This run uses the ASAP7 PDK with modified .lib files. The gates' delay, capacitance and power values were changed, so the results differ from those of the original ASAP7. The other PDK files (.lef, .gds, wire RC) are unchanged.

--- src/rtl/cp0_exc_sequencer.sv ---
// cp0_exc_sequencer: arbitrates exceptions, interrupts and eret into CP0 write strobes, pipeline flush and PC redirect
module cp0_exc_sequencer #(
  parameter int NUM_SRC = 4,
  parameter int CODE_W = 5,
  parameter logic [31:0] EXC_VEC = 32'hBFC0_0380
) (
  input  logic                      clk,
  input  logic                      rst,
  input  logic [NUM_SRC-1:0]        exc_req,
  input  logic [NUM_SRC*CODE_W-1:0] exc_code,
  input  logic [NUM_SRC*32-1:0]     exc_pc,
  input  logic [NUM_SRC*32-1:0]     exc_instr,
  input  logic                      irq,
  input  logic                      int_en,
  input  logic [31:0]               int_pc,
  input  logic                      eret,
  input  logic [31:0]               epc_in,
  input  logic                      flush_ack,
  output logic                      busy,
  output logic                      exception_abort,
  output logic                      flush,
  output logic                      badvinstr_we,
  output logic [31:0]               badvinstr_p,
  output logic                      epc_we,
  output logic [31:0]               epc_wdata,
  output logic                      cause_we,
  output logic [CODE_W-1:0]         cause_code,
  output logic                      exl_set,
  output logic                      exl_clr,
  output logic                      redirect_valid,
  output logic [31:0]               redirect_pc
);
  localparam int SW = NUM_SRC > 1 ? $clog2(NUM_SRC) : 1;
  typedef enum logic [2:0] {IDLE, CAPTURE, COMMIT, WAIT_ACK, REDIRECT, ERET_S} state_t;
  state_t state, state_n;
  logic kind;
  logic [SW-1:0] sel;
  logic take_exc, take_int, take_eret;
  always_comb begin
    sel = '0;
    for (int i = NUM_SRC - 1; i >= 0; i--)
      if (exc_req[i]) sel = SW'(i);
  end
  assign take_exc = state == IDLE && |exc_req;
  assign take_int = state == IDLE && !(|exc_req) && irq && int_en;
  assign take_eret = state == IDLE && !(|exc_req) && !(irq && int_en) && eret;
  always_comb begin
    state_n = state;
    case (state)
      IDLE:     state_n = (take_exc || take_int) ? CAPTURE : take_eret ? ERET_S : IDLE;
      CAPTURE:  state_n = COMMIT;
      COMMIT:   state_n = WAIT_ACK;
      WAIT_ACK: state_n = flush_ack ? REDIRECT : WAIT_ACK;
      default:  state_n = IDLE;
    endcase
  end
  always_ff @(posedge clk) begin
    if (!rst) begin
      state <= IDLE;
      kind <= 1'b0;
      busy <= 1'b0;
      exception_abort <= 1'b0;
      flush <= 1'b0;
      badvinstr_we <= 1'b0;
      badvinstr_p <= '0;
      epc_we <= 1'b0;
      epc_wdata <= '0;
      cause_we <= 1'b0;
      cause_code <= '0;
      exl_set <= 1'b0;
      exl_clr <= 1'b0;
      redirect_valid <= 1'b0;
      redirect_pc <= '0;
    end else begin
      state <= state_n;
      busy <= state_n != IDLE;
      exception_abort <= state_n == CAPTURE;
      flush <= state_n inside {CAPTURE, COMMIT, WAIT_ACK};
      epc_we <= state_n == COMMIT;
      cause_we <= state_n == COMMIT;
      exl_set <= state_n == COMMIT;
      badvinstr_we <= state_n == COMMIT && kind;
      exl_clr <= state_n == ERET_S;
      redirect_valid <= state_n inside {REDIRECT, ERET_S};
      if (take_exc || take_int) begin
        kind <= take_exc;
        cause_code <= take_exc ? exc_code[sel*CODE_W +: CODE_W] : '0;
        epc_wdata <= take_exc ? exc_pc[sel*32 +: 32] : int_pc;
        badvinstr_p <= take_exc ? exc_instr[sel*32 +: 32] : '0;
      end
      redirect_pc <= take_eret ? epc_in : state_n == REDIRECT ? EXC_VEC : redirect_pc;
    end
  end
endmodule
--- config.mk ---
export PLATFORM = asap7
export DESIGN_NAME = cp0_exc_sequencer
export DESIGN_NICKNAME = d
export VERILOG_FILES = /design/src/rtl/cp0_exc_sequencer.sv
export SDC_FILE = /design/constraint.sdc
export NUM_CORES = 1
export LEC_CHECK = 0
export ABC_AREA = 1
export BUFFER_PORTS_ARGS = -buffer_cell BUFx2_ASAP7_75t_R
export CORE_MARGIN = 0.5
export CORE_UTILIZATION = 36
export CORNER = WC
export CTS_BUF_LIST = BUFx2_ASAP7_75t_R
export DETAILED_ROUTE_END_ITERATION = 12
export PLACE_DENSITY_LB_ADDON = 0.1
export SLEW_MARGIN = 0
export SYNTH_ARGS = -nofsm -noshare
export SYNTH_HDL_FRONTEND = slang
export SYNTH_SLANG_ARGS = --single-unit
export WC_NLDM_LIB_FILES = /design/modified/asap7sc7p5t_AO_RVT_SS_nldm_211120.lib /design/modified/asap7sc7p5t_INVBUF_RVT_SS_nldm_220122.lib /design/modified/asap7sc7p5t_OA_RVT_SS_nldm_211120.lib /design/modified/asap7sc7p5t_SIMPLE_RVT_SS_nldm_211120.lib /design/modified/asap7sc7p5t_SEQ_RVT_SS_nldm_220123.lib
--- constraint.sdc ---
# times in ps, capacitances in fF
create_clock -name clk -period 445 [get_ports clk]
set_clock_uncertainty 5 [all_clocks]
set_input_delay 89 -clock clk [delete_from_list [all_inputs] [get_ports clk]]
set_output_delay 89 -clock clk [all_outputs]
set_load 5 [all_outputs]
--- asap7_excerpts/config.mk ---
# From asap7/config.mk (excerpt)
# The design's config.mk overrides what is set with ?=.
export DONT_USE_CELLS          = *x1p*_ASAP7* *xp*_ASAP7*
export DONT_USE_CELLS          += SDF* ICG*
export PLACE_DENSITY ?= 0.60
export MIN_ROUTING_LAYER       ?= M2
export MIN_CLK_ROUTING_LAYER   ?= M4
export MAX_ROUTING_LAYER       ?= M7
--- asap7_excerpts/tech.lef ---
# From asap7/lef/asap7_tech_1x_201209.lef (excerpt)
LAYER M2
  TYPE ROUTING ;
  DIRECTION HORIZONTAL ;
  WIDTH 0.018 ;
  PITCH 0.045 0.036 ;
END M2
LAYER M3
  TYPE ROUTING ;
  DIRECTION VERTICAL ;
  PITCH 0.036 ;
  WIDTH 0.018 ;
END M3
LAYER M4
  TYPE ROUTING ;
  DIRECTION HORIZONTAL ;
  PITCH 0.048 ;
  WIDTH 0.024 ;
END M4
LAYER M5
  TYPE ROUTING ;
  DIRECTION VERTICAL ;
  PITCH 0.048 ;
  WIDTH 0.024 ;
END M5
LAYER M6
  TYPE ROUTING ;
  DIRECTION HORIZONTAL ;
  PITCH 0.064 ;
  WIDTH 0.032 ;
END M6
LAYER M7
  TYPE ROUTING ;
  DIRECTION VERTICAL ;
  PITCH 0.064 ;
  WIDTH 0.032 ;
  TYPE ROUTING ;
  DIRECTION VERTICAL ;
END M7
# From asap7/lef/asap7sc7p5t_28_R_1x_220121a.lef (excerpt)
SITE asap7sc7p5t
  CLASS CORE ;
  SIZE 0.054 BY 0.270 ;
END asap7sc7p5t
--- asap7_excerpts/setRC.tcl ---
# From asap7/setRC.tcl (excerpt)
# kohm/um and fF/um, for estimates until the routed wires are extracted.
set_layer_rc -layer M2 -resistance 4.62311E-02 -capacitance 1.84542E-01
set_layer_rc -layer M3 -resistance 3.63251E-02 -capacitance 1.53955E-01
set_layer_rc -layer M4 -resistance 2.03083E-02 -capacitance 1.89434E-01
set_layer_rc -layer M5 -resistance 1.93005E-02 -capacitance 1.71593E-01
set_layer_rc -layer M6 -resistance 1.18619E-02 -capacitance 1.76146E-01
set_layer_rc -layer M7 -resistance 1.25311E-02 -capacitance 1.47030E-01
set_wire_rc -signal -resistance 3.23151E-02 -capacitance 1.73323E-01
set_wire_rc -clock -resistance 5.13971E-02 -capacitance 1.44549E-01
--- asap7_excerpts/modified/cells.lib ---
/* modified .lib: these are not the original PDK's values */
/* An excerpt, not the whole library; the values are the modified ones that the flow read. It holds,
   for a selection of cell families, the type with the most total area after synthesis of the first
   run. Some cells of the worst setup path after layout of the first run are included. Some of that
   path's arcs have their delay table, with only the index points near the path's slews and loads.
   Where several tables fit an arc's edges, the slowest sets its delay; tables that set no delay on
   this path are left out. Further tables are examples, with their first few index points only.
   Units and nominal conditions, the same in each file, are given once. Everything else is left out.
   */
/* /design/modified/asap7sc7p5t_AO_RVT_SS_nldm_211120.lib (modified) */
library (asap7sc7p5t_AO_RVT_SS_nldm_211120) {
  delay_model : table_lookup;
  capacitive_load_unit (1,ff);
  leakage_power_unit : "1pW";
  time_unit : "1ps";
  voltage_unit : "1V";
  input_threshold_pct_fall : 50;
  input_threshold_pct_rise : 50;
  nom_voltage : 0.63;
  output_threshold_pct_fall : 50;
  output_threshold_pct_rise : 50;
  slew_lower_threshold_pct_fall : 10;
  slew_lower_threshold_pct_rise : 10;
  slew_upper_threshold_pct_fall : 90;
  slew_upper_threshold_pct_rise : 90;
  lu_table_template (delay_template_7x7_x1) {
    variable_1 : input_net_transition;
    variable_2 : total_output_net_capacitance;
  }
  cell (AOI21x1_ASAP7_75t_R) {
    area : 0.11664;
    leakage_power () {
      value : 4196.35;
    }
    pin (Y) {
      direction : output;
      function : "(!A1 * !B) + (!A2 * !B)";
      max_capacitance : 23.04;
      timing () {
        related_pin : "A1";
        timing_sense : negative_unate;
        timing_type : combinational;
        cell_rise (delay_template_7x7_x1) {
          index_1 ("5, 10");
          index_2 ("0.36, 0.72");
          values ( \
            "13.7307, 16.5331", \
            "15.0861, 17.9088" \
          );
        }
      }
    }
    pin (A1) {
      direction : input;
      capacitance : 0.689732;
    }
    pin (A2) {
      direction : input;
      capacitance : 0.593186;
    }
    pin (B) {
      direction : input;
      capacitance : 0.714454;
    }
  }
}
/* /design/modified/asap7sc7p5t_INVBUF_RVT_SS_nldm_220122.lib (modified) */
library (asap7sc7p5t_INVBUF_RVT_SS_nldm_211120) {
  lu_table_template (delay_template_7x7_x1) {
    variable_1 : input_net_transition;
    variable_2 : total_output_net_capacitance;
  }
  cell (BUFx2_ASAP7_75t_R) {
    area : 0.0729;
    leakage_power () {
      value : 2696.84;
    }
    pin (Y) {
      direction : output;
      function : "A";
      max_capacitance : 92.16;
    }
    pin (A) {
      direction : input;
      capacitance : 0.41533;
    }
  }
  cell (BUFx6f_ASAP7_75t_R) {
    area : 0.1458;
    pin (Y) {
      direction : output;
      function : "A";
      max_capacitance : 184.32;
      timing () {
        related_pin : "A";
        timing_sense : positive_unate;
        timing_type : combinational;
        cell_fall (delay_template_7x7_x1) {
          index_1 ("20, 40");
          index_2 ("2.88, 5.76");
          values ( \
            "39.4672, 44.1037", \
            "48.8937, 53.5618" \
          );
        }
      }
    }
    pin (A) {
      direction : input;
      capacitance : 0.917777;
    }
  }
  cell (INVx1_ASAP7_75t_R) {
    area : 0.04374;
    leakage_power () {
      value : 1159.74;
    }
    pin (Y) {
      direction : output;
      function : "!A";
      max_capacitance : 46.08;
    }
    pin (A) {
      direction : input;
      capacitance : 0.515102;
    }
  }
  cell (INVx2_ASAP7_75t_R) {
    area : 0.05832;
    pin (Y) {
      direction : output;
      function : "!A";
      max_capacitance : 92.16;
      timing () {
        related_pin : "A";
        timing_sense : negative_unate;
        timing_type : combinational;
        cell_fall (delay_template_7x7_x1) {
          index_1 ("40, 80, 160");
          index_2 ("1.44, 2.88");
          values ( \
            "25.9727, 34.7056", \
            "35.0612, 47.471", \
            "47.1823, 64.2778" \
          );
        }
      }
    }
    pin (A) {
      direction : input;
      capacitance : 0.98733;
    }
  }
}
/* /design/modified/asap7sc7p5t_OA_RVT_SS_nldm_211120.lib (modified) */
library (asap7sc7p5t_OA_RVT_SS_nldm_211120) {
  lu_table_template (delay_template_7x7_x1) {
    variable_1 : input_net_transition;
    variable_2 : total_output_net_capacitance;
  }
  power_lut_template (power_template_7x7_x1) {
    variable_1 : input_transition_time;
    variable_2 : total_output_net_capacitance;
  }
  cell (OAI21x1_ASAP7_75t_R) {
    area : 0.11664;
    leakage_power () {
      value : 3646.59;
    }
    pin (Y) {
      direction : output;
      function : "(!A1 * !A2) + (!B)";
      max_capacitance : 46.08;
      internal_power () {
        related_pin : "B";
        when : "(!A1 * A2)";
        rise_power (power_template_7x7_x1) {
          index_1 ("5, 10, 20");
          index_2 ("0.72, 1.44");
          values ( \
            "0.223869, 0.22667", \
            "0.21989, 0.222685", \
            "0.214524, 0.218289" \
          );
        }
      }
    }
    pin (A1) {
      direction : input;
      capacitance : 0.688921;
    }
    pin (A2) {
      direction : input;
      capacitance : 0.585826;
    }
    pin (B) {
      direction : input;
      capacitance : 0.782265;
    }
  }
  cell (OAI22x1_ASAP7_75t_R) {
    area : 0.1458;
    pin (Y) {
      direction : output;
      function : "(!A1 * !A2) + (!B1 * !B2)";
      max_capacitance : 46.08;
      timing () {
        related_pin : "A1";
        timing_sense : negative_unate;
        timing_type : combinational;
        when : "(!A2 * B1 * !B2)";
        cell_rise (delay_template_7x7_x1) {
          index_1 ("10, 20");
          index_2 ("0.72, 1.44");
          values ( \
            "18.7826, 24.2358", \
            "21.4468, 26.8733" \
          );
        }
      }
    }
    pin (A1) {
      direction : input;
      capacitance : 0.66087;
    }
    pin (A2) {
      direction : input;
      capacitance : 0.753609;
    }
    pin (B1) {
      direction : input;
      capacitance : 0.603117;
    }
    pin (B2) {
      direction : input;
      capacitance : 0.695775;
    }
  }
}
/* /design/modified/asap7sc7p5t_SIMPLE_RVT_SS_nldm_211120.lib (modified) */
library (asap7sc7p5t_SIMPLE_RVT_SS_nldm_211120) {
  lu_table_template (delay_template_7x7_x1) {
    variable_1 : input_net_transition;
    variable_2 : total_output_net_capacitance;
  }
  power_lut_template (power_template_7x7_x1) {
    variable_1 : input_transition_time;
    variable_2 : total_output_net_capacitance;
  }
  cell (AND2x2_ASAP7_75t_R) {
    area : 0.08748;
    leakage_power () {
      value : 4404;
    }
    pin (Y) {
      direction : output;
      function : "(A * B)";
      max_capacitance : 92.16;
      timing () {
        related_pin : "A";
        timing_sense : positive_unate;
        timing_type : combinational;
        cell_rise (delay_template_7x7_x1) {
          index_1 ("5, 10");
          index_2 ("1.44, 2.88, 5.76");
          values ( \
            "33.7146, 40.4748, 52.3814", \
            "35.4136, 42.1704, 54.0854" \
          );
        }
      }
    }
    pin (A) {
      direction : input;
      capacitance : 0.326672;
    }
    pin (B) {
      direction : input;
      capacitance : 0.357983;
    }
  }
  cell (NAND3x1_ASAP7_75t_R) {
    area : 0.16038;
    leakage_power () {
      value : 2240.02;
    }
    pin (Y) {
      direction : output;
      function : "(!A) + (!B) + (!C)";
      max_capacitance : 46.08;
      internal_power () {
        related_pin : "C";
        rise_power (power_template_7x7_x1) {
          index_1 ("5, 10, 20");
          index_2 ("0.72, 1.44");
          values ( \
            "0.386201, 0.386565", \
            "0.382732, 0.383036", \
            "0.375276, 0.377325" \
          );
        }
      }
    }
    pin (A) {
      direction : input;
      capacitance : 0.867816;
    }
    pin (B) {
      direction : input;
      capacitance : 0.843199;
    }
    pin (C) {
      direction : input;
      capacitance : 0.805882;
    }
  }
  cell (NAND3x2_ASAP7_75t_R) {
    area : 0.2916;
    pin (Y) {
      direction : output;
      function : "(!A) + (!B) + (!C)";
      max_capacitance : 92.16;
      timing () {
        related_pin : "C";
        timing_sense : negative_unate;
        timing_type : combinational;
        cell_fall (delay_template_7x7_x1) {
          index_1 ("10, 20");
          index_2 ("5.76, 11.52");
          values ( \
            "21.4231, 32.615", \
            "23.6989, 34.9116" \
          );
        }
      }
    }
    pin (A) {
      direction : input;
      capacitance : 1.77641;
    }
    pin (B) {
      direction : input;
      capacitance : 1.73467;
    }
    pin (C) {
      direction : input;
      capacitance : 1.58851;
    }
  }
  cell (NOR2x1_ASAP7_75t_R) {
    area : 0.08748;
    leakage_power () {
      value : 2434.55;
    }
    pin (Y) {
      direction : output;
      function : "(!A * !B)";
      max_capacitance : 46.08;
    }
    pin (A) {
      direction : input;
      capacitance : 0.611133;
    }
    pin (B) {
      direction : input;
      capacitance : 0.621175;
    }
  }
  cell (NOR2x2_ASAP7_75t_R) {
    area : 0.1458;
    pin (Y) {
      direction : output;
      function : "(!A * !B)";
      max_capacitance : 92.16;
      timing () {
        related_pin : "A";
        timing_sense : negative_unate;
        timing_type : combinational;
        cell_rise (delay_template_7x7_x1) {
          index_1 ("10, 20, 40");
          index_2 ("1.44, 2.88, 5.76, 11.52");
          values ( \
            "16.3433, 21.331, 31.1476, 50.6367", \
            "19.2831, 24.3029, 34.1567, 53.6547", \
            "23.2458, 29.1758, 39.645, 59.125" \
          );
        }
      }
    }
    pin (A) {
      direction : input;
      capacitance : 1.17658;
    }
    pin (B) {
      direction : input;
      capacitance : 1.25269;
    }
  }
  cell (OR2x2_ASAP7_75t_R) {
    area : 0.08748;
    leakage_power () {
      value : 4930.88;
    }
    pin (Y) {
      direction : output;
      function : "(A) + (B)";
      max_capacitance : 92.16;
      timing () {
        related_pin : "A";
        timing_sense : positive_unate;
        timing_type : combinational;
        cell_rise (delay_template_7x7_x1) {
          index_1 ("5, 10");
          index_2 ("1.44, 2.88, 5.76");
          values ( \
            "42.6726, 51.3526, 67.0626", \
            "45.753, 54.4248, 70.1842" \
          );
        }
      }
    }
    pin (A) {
      direction : input;
      capacitance : 0.387888;
    }
    pin (B) {
      direction : input;
      capacitance : 0.399193;
    }
  }
}
/* /design/modified/asap7sc7p5t_SEQ_RVT_SS_nldm_220123.lib (modified) */
library (asap7sc7p5t_SEQ_RVT_SS_nldm_220123) {
  lu_table_template (delay_template_7x7) {
    variable_1 : input_net_transition;
    variable_2 : total_output_net_capacitance;
  }
  power_lut_template (passive_power_template_7x1) {
    variable_1 : input_transition_time;
  }
  cell (DFFHQNx1_ASAP7_75t_R) {
    area : 0.2916;
    leakage_power () {
      value : 3872.34;
    }
    pin (QN) {
      direction : output;
      function : "IQN";
      max_capacitance : 46.08;
      timing () {
        related_pin : "CLK";
        timing_sense : non_unate;
        timing_type : rising_edge;
        cell_rise (delay_template_7x7) {
          index_1 ("80, 160, 320");
          index_2 ("1.44, 2.88");
          values ( \
            "114.045, 128.439", \
            "130.954, 145.347", \
            "154.569, 168.986" \
          );
        }
      }
    }
    pin (CLK) {
      direction : input;
      capacitance : 0.334978;
      internal_power () {
        when : "(!D * !QN)";
        fall_power (passive_power_template_7x1) {
          index_1 ("5, 10, 20");
          values ( \
            "0.266268, 0.265027, 0.26261" \
          );
        }
      }
    }
    pin (D) {
      direction : input;
      capacitance : 0.393545;
    }
    ff (IQN,IQNN) {
      clocked_on : "CLK";
      next_state : "!D";
    }
  }
}
(results with the modified .lib)
; ---- Cells and area after synthesis of the first run, for the excerpt's cell types
[synth_cell_usage]
columns = cell_type, n, total_area_um2
row1 = DFFHQNx1, 111, 32.368
row2 = NAND3x1, 164, 26.302
row3 = OAI21x1, 116, 13.530
row4 = AOI21x1, 110, 12.830
row5 = INVx1, 273, 11.941
row6 = NOR2x1, 97, 8.486
row7 = BUFx2, 66, 4.811
row8 = OAI22x1, 25, 3.645
row9 = OR2x2, 32, 2.799
row10 = BUFx6f, 6, 0.875
row11 = AND2x2, 2, 0.175
row12 = NOR2x2, 1, 0.146
row13 = INVx2, 1, 0.058
row14 = types not in the excerpt (7), 241, 21.301
row15 = all cells, 1245, 139.268

; ---- Slew, load and delay along the final worst setup path of the first run
; Extracted parasitics: loads include the wires, and delays are computed at the effective capacitance, not at the whole load.
[layout_launch]
kind = register -> register
launch_clock_arrival_ps = 166.7
[layout_arcs]
columns = cell_type, arc, edge_in_out, wire_delay_in_ps, in_slew_ps, load_cap_fF, cell_delay_ps
row1 = DFFHQNx1, CLK to QN, rise to rise, 0.0, 122.5, 2.43, 132.9
row2 = INVx2, A to Y, rise to fall, 0.1, 61.2, 1.53, 31.4
row3 = BUFx3, A to Y, fall to fall, 0.1, 32.9, 1.35, 47.0
row4 = NOR2x2, A to Y, fall to rise, 0.1, 17.2, 4.16, 27.7
row5 = BUFx6f, A to Y, rise to rise, 0.2, 43.4, 1.82, 43.9
row6 = NAND3x2, C to Y, rise to fall, 0.2, 16.1, 7.37, 25.4
row7 = INVx3, A to Y, fall to rise, 1.1, 40.6, 2.58, 31.8
row8 = NAND2x2, B to Y, rise to fall, 0.3, 36.7, 6.15, 27.0
row9 = BUFx6f, A to Y, fall to fall, 0.6, 34.9, 1.87, 44.8
row10 = BUFx12f, A to Y, fall to fall, 0.1, 15.0, 4.85, 36.3
row11 = OAI22x1, A1 to Y, fall to rise, 1.1, 16.9, 1.07, 23.2
[layout_capture]
t_arrival_ps = 642.4
required_time_ps = 585.8
setup_slack_ps = -56.7

(results with the modified .lib)
==> parameters.txt, run 1 <==
Parameter                              Value

Yosys
  Yosys warns    1
  Synthesized area per cell    around 0.11 um2
  Netlist Area Pre-Place    about 140 um2
  Top-area cell type share of the netlist area    a little under a quarter
  Adder-Cell Fraction of Synth Area    0%
  Number of distinct library cell variants in the gate-level netlist after synthesis    20
  Simple-gate area share of the yosys netlist    ~39%
  Area fraction in compound gates after synthesis    23.6%
  Proportion of synthesized chip area in sequential cells    ~23%
  Synthesized instance count    1245
  Net Count, Synth    around 1600
  Register bit count reported by yosys    111
  Cells taking the most area after synthesis    DFFHQNx1 (23%), NAND3x1 (19%), NAND2x1 (12%)
  Parity-gate share of the synthesized area counting xor and xnor cells    0%
  Cell type contributing the most total cell area after synthesis    DFFHQNx1
  Combinational family with the most area after synthesis    simple AND/OR/NAND/NOR gates

Clocking
  Worst-skew pair later-pin latency    around 170 ps
  Inserted Clock Buffers    9
  Clock root buffer    BUFx2
  TritonCTS Sinks    111
  CTS max path bufs    2
  Clk pin slew, worst setup/hold paths    about 130 ps
  Total number of H-tree levels    3
  Clock tree from TritonCTS    built

Worst setup path
  Slack of the worst reg-to-reg path    -57 ps
  CP Class    reg2reg
  Req. time, crit path    586 ps
  Largest driver fanout on the critical path    5
  Critical-path cell with the highest stage delay    DFFHQNx1
  Stages on worst setup path    10
  Cell class contributing the biggest share of worst-path delay    buffers and inverters
  Capture point of the worst reg-to-reg path    redirect_pc[10]
  CP arrival    between 600 and 700 ps
  Endpoint type of the worst setup path    flop
  Worst R2R Path Depth    10
  Critical path origin    redirect_valid
  Endpoint of the most critical setup path    redirect_pc[10]
  Startpoint of the lowest-slack register-to-register path    redirect_valid
  WP buf/inv    6
  Sequence of cells on the critical path    INVx2 > BUFx3 > NOR2x2 > BUFx6f > NAND3x2 > INVx3 > NAND2x2 > BUFx6f > BUFx12f > OAI22x1
  Sort of element at the start of the critical path    flop
  CP dominant cell by count    BUFx6f
  Biggest cell delay along the critical path    roughly 130 ps

Die
  Area of the die    approximately 430 um2
  Standard-cell rows    72
  IO Pins    460
  Die Height    20.7 um
  Die Wd    around 21 um
  Core outline area    381 um2
  Initial core utilization    a little over a third

Route
  Via Count    about 15000
  Vias per cell    approximately 6.0
  Detailed-route wire length per cell    roughly 1.8 um
  Drt drc    0
  First-pass iteration count of the detailed router    4
  Number of design-rule violations left by the first detailed-router iteration    140
  Sum of routed wire length over all layers    4590 um
  Number of nets with antenna violations after routing    0

Global routing
  First-pass GRT wire length    ~6600 um
  Overall routing resource usage    12.0%
  Vias in the first global route    around 14000
  Total global routing overflow    0
  Pin count of the biggest net entering global routing    34

Outcome
  Result of the run    finished, violations left
  Violated checks    negative setup slack

Timing
  Setup repair after global routing missed its margin    true
  Tcrit/Tclk final    113%
  Slew HR    24.7%
  Final-report hold violation count    0
  Final worst path period need    around 500 ps
  Post-Route Setup TNS    -4129 ps
  Final worst-path setup slack    -56.7 ps
  Final number of max-transition violations    0
  Achievable clock frequency    between 1500 and 2000 MHz
  Transition at the pin with the smallest max-transition slack    between 200 and 250 ps
  Final setup violation count    a little over 200

Pwr
  Power Dens Cells    3070 nW/um2
  Total leakage power    5150 nW
  Maximum resistive drop on vdd    between 1500 and 2000 uV
  Sequential share of power    between 20% and 30%
  Internal power    between 0.0003 and 0.0004 W
  Power, Total    between 0.0007 and 0.0008 W
  Sw power    0.000354 W
  Fraction of power spent switching nets    ~47%
  Fraction of power consumed by the clock network    14.2%
  Combinational power share    around three fifths

Finish
  Area overhead of the layout relative to synthesis    76.5%
  Antenna diode instance count    0
  Final core utilization    about 64%
  Net total in the final layout    roughly 2700
  Total of fill cells in the finished design    approximately 1900
  Layout cell share with drive strength beyond 1    57.3%
  Sequential cell area    roughly 32 um2
  Area of the multi-input gates    a little under 90 um2

Run
  Max-cap check violation count    0

Placement
  Last weighted congestion value of the routability-driven placer    between 0.5 and 0.6
  Minimum setup slack after placement    -29.2 ps
  Half-perimeter wire length of the detailed placement result    about 3000 um
  Total of buffers placed on input and output ports    around 460

Worst hold path
  Worst hold path class    in2reg
-- worst min-delay path by stage --
stage                     from  slack [ps]  cells after the start         endpoint
6_report           exc_pc[125]          17                      8    epc_wdata[29]
5_1_grt             int_pc[11]          -1                      5    epc_wdata[11]
4_1_cts             exc_pc[18]         -32                      7    epc_wdata[18]
3_5_place_dp    redirect_pc[1]          79                      1   redirect_pc[1]
3_3_place_gp   redirect_pc[30]          79                      1  redirect_pc[30]
2_1_floorplan   redirect_pc[0]          76                      1   redirect_pc[0]
-- power by group through the flow --
stage                     Clock (W)  Combinational [W]  Sequential [W]
after floorplan                   0           0.000240        0.000180
after global placement            0           0.000336        0.000182
after detailed placement          0           0.000336        0.000182
after CTS                  0.000111           0.000410        0.000181
after global routing       0.000117           0.000490        0.000184
final                      0.000107           0.000465        0.000182
-- worst reg2reg max path: cells and delay by family (launching register included) --
family	cells	stage delay, ps
AO/OA/AOI/OAI	1	24
buffers and inverters	6	238
flip-flops	1	133
AND/OR/NAND/NOR	3	81
-- registers in the layout, indices dropped and copies added (netlist names) --
name / flops
cause_code: 5
state: 2
badvinstr_we: 1
epc_wdata: 32
flush: 1
exception_abort: 1
kind: 1
redirect_pc: 32
exl_set: 1
badvinstr_p: 32
busy: 1
redirect_valid: 1
exl_clr: 1
-- Yosys cell counts, drive strengths merged --
cell type	number
AND3	2
NOR2	98
AO21	33
BUF	91
OAI21	116
OAI22	25
DFFHQN	111
NAND3	164
AND2	2
AOI21	110
NAND2	186
INV	275
OR2	32
-- per-layer routing --
metal	vias up	wire [um]	global-route usage, %
M7	-	0	0
M6	0	0	0
M5	2	205	3.55
M4	269	460	4.54
M3	984	2310	24.6
M2	7741	1610	25.5
M1	6109	-	-
-- what timing repair did --
action | 4_1_cts | 5_1_grt
hold buffers | 384 | 183
hold endpoints to repair | 106 | 82
resized for setup | 284 | 104
setup buffers | 61 | 38
setup endpoints to repair | 112 | 204
pin swaps | 1 | 49
gates cloned | 3 | 12
-- per-stage QoR --
stage          std cells  area (um2)  hold slack (ps)
6_report            2528         246             17.0
3_5_place_dp        1831         179             78.7
3_3_place_gp        1831         179             78.8
4_1_cts             2295         222            -32.0
2_1_floorplan       1245         139             76.3
5_1_grt             2528         246            -1.49
-- cell families after synthesis --
| family | after synthesis |
|---|---|
| AO/OA/AOI/OAI | 284 |
| buffers and inverters | 366 |
| flip-flops | 111 |
| AND/OR/NAND/NOR | 484 |
-- area by class of cell --
type                       instances  share of cell area [%]
inverter                         275                    5.49
clock buffer                       9                   0.267
sequential                       111                    13.2
multi-input combinational        769                    36.4
timing repair buffer            1213                    42.2
clock inverter                     7                   0.771
tap                              144                    1.71
-- cells in the final DEF (no fill, tap or decap), drive strengths merged, types with 3 or more instances in the layout --
master and n:
INV 277, NOR2 98, NAND3 164, AO21 33, CKINVDC 5, BUF 1222, OAI21 116, AND2 3
OAI22 25, NAND2 186, OR2 32, AOI21 110, DFFHQN 111
Power figures use the tool's default switching activity.
==> run 2, diff against run 1 <==
Settings changed: SETUP_SLACK_MARGIN from default to 20.0.
(results with the modified .lib)
==> parameters.txt, run 2 (synthesis results as in run 1) <==
Parameter                              Value

Clocking
  Inserted Clock Buffers    9
  TritonCTS Sinks    111
  CTS max path bufs    2
  Total number of H-tree levels    3
  Clock tree from TritonCTS    built
  Clk pin slew, worst setup/hold paths    ~130 ps
  Clock root buffer    BUFx2
  Worst-skew pair later-pin latency    roughly 150 ps

Worst setup path
  Capture point of the worst reg-to-reg path    badvinstr_p[31]
  Stages on worst setup path    2
  Endpoint type of the worst setup path    output port
  Biggest cell delay along the critical path    between 100 and 150 ps
  Largest driver fanout on the critical path    2
  Slack of the worst reg-to-reg path    between 1.5 and 2 ps
  Startpoint of the lowest-slack register-to-register path    redirect_valid
  Req. time, crit path    351 ps
  Sort of element at the start of the critical path    flop
  CP arrival    372 ps
  WP buf/inv    2
  Endpoint of the most critical setup path    redirect_pc[6]
  Sequence of cells on the critical path    INVx1 > BUFx3
  Critical path origin    redirect_pc[6]
  Worst R2R Path Depth    8
  CP Class    reg2out
  Critical-path cell with the highest stage delay    DFFHQNx1
  Cell class contributing the biggest share of worst-path delay    flip-flops

Finish
  Sequential cell area    32.4 um2
  Most frequent standard cell in the layout excluding fill and tap cells    BUFx2
  Post-route insts no fill    2386
  Largest registers    badvinstr_p x32, epc_wdata x32, redirect_pc x32
  Area overhead of the layout relative to synthesis    65.3%
  Layout cell share with drive strength beyond 1    a little over half
  Final core utilization    60.4%
  Area of the multi-input gates    88.1 um2
  Antenna diode instance count    0
  Total of fill cells in the finished design    2045
  Net total in the final layout    2587
  Commonest cells after routing, fill and taps aside    BUFx2 (812), INVx1 (203), NAND2x1 (183)

Pwr
  Total leakage power    about 4800 nW
  Maximum resistive drop on vdd    approximately 1300 uV
  Power Dens Cells    around 3000 nW/um2

Timing
  Achievable clock frequency    2150 MHz
  Slew HR    a little over a third
  Post-Route Setup TNS    -655 ps
  Final worst-path setup slack    -20.5 ps
  Tcrit/Tclk final    105%
  Setup repair after global routing missed its margin    true
  Final setup violation count    79
  Transition at the pin with the smallest max-transition slack    between 200 and 250 ps
  Final number of max-transition violations    0
  Final worst path period need    between 400 and 500 ps
  Final-report hold violation count    0
  Worst hold slack    17.1 ps

Die
  Initial core utilization    between 30 and 40%
  Die Height    a little over 20 um
  Standard-cell rows    72
  IO Pins    460
  Die Wd    20.7 um
  Core outline area    ~380 um2
  Area of the die    427 um2

Route
  Wire length on M3    2120 um
  Sum of routed wire length over all layers    ~4300 um
  First-pass iteration count of the detailed router    6
  Number of nets with antenna violations after routing    0
  Routed length on M4    around 400 um
  M2 WL    about 1600 um
  Drt drc    0
  Vias per cell    ~5.9
  Number of design-rule violations left by the first detailed-router iteration    120
  Via Count    roughly 14000
  Detailed-route wire length per cell    1.80 um

Global routing
  First-pass GRT wire length    6490 um
  Pin count of the biggest net entering global routing    38
  Total global routing overflow    0
  Overall routing resource usage    a little under an eighth
  Vias in the first global route    about 14000

Worst hold path
  Worst hold path class    in2reg
  Hold path start    exc_instr[65]

Outcome
  Violated checks    negative setup slack
  Result of the run    finished, violations left

Run
  Max-cap check violation count    0

Placement
  Total of buffers placed on input and output ports    459
  Half-perimeter wire length of the detailed placement result    2990 um
  Cell count after placement    between 1500 and 2000
  Last weighted congestion value of the routability-driven placer    around 0.58
==> run 2: per-layer routing <==
layer	up-vias	track usage [%]	share of wire [%]
M7	-	0	0
M6	0	0	0
M5	2	3.56	4.4
M4	247	3.49	9.2
M3	853	24.0	49
M2	7222	25.4	37
M1	5829	-	-
==> run 2: timing repair <==
| item | in CTS | in global routing |
|---|---|---|
| resized for setup | 283 | 40 |
| setup buffers | 60 | 27 |
| cloned | 1 | 6 |
| pin swaps | 0 | 25 |
| setup endpoints to repair | 176 | 147 |
| endpoints found under the hold margin | 105 | 60 |
| hold buffers | 376 | 80 |
==> run 2: per-stage QoR <==
stage	power [W]	area (um2)	setup WS, ps
floorplan	0.000422	140	19.8
global placement	0.000507	178	-14.5
detailed placement	0.000507	178	-21.8
CTS	0.000684	220	-34.8
global route	0.000744	230	-60.3
finish	0.000707	230	-20.5
==> run 2: worst reg2reg max path, stage by stage, from the launching register on <==
cell and delay (ps):
DFFHQNx1 127, INVx3 28, BUFx6f 41, NOR2x2 27
AND2x6 61, BUFx6f 53, BUFx12f 36, OAI21x1 21
AOI21x1 20
==> run 2: where the power goes <==
part | switching [W] | total, W | internal [W] | leakage, nW
combinational | 0.000238 | 0.000423 | 0.000180 | 4350
sequential | 0.0000144 | 0.000182 | 0.000167 | 373
clock | 0.0000814 | 0.000102 | 0.0000209 | 39.4
==> run 2: area by class of cell <==
type                    count  share of cell area [%]
repair buffers           1071                    39.0
multi-input cells         769                    38.3
flip-flops and latches    111                    14.1
inverters                 275                    5.78
well taps                 144                    1.82
clock inverters             7                   0.804
clock buffers               9                   0.285
==> run 2: how the worst min path moves through the flow <==
stage                     depth (start not counted)         endpoint
after floorplan                                   1   redirect_pc[0]
after global placement                            1  redirect_pc[16]
after detailed placement                          1  redirect_pc[30]
after CTS                                         5   redirect_pc[5]
after global routing                              5  redirect_pc[12]
final                                             6   badvinstr_p[1]
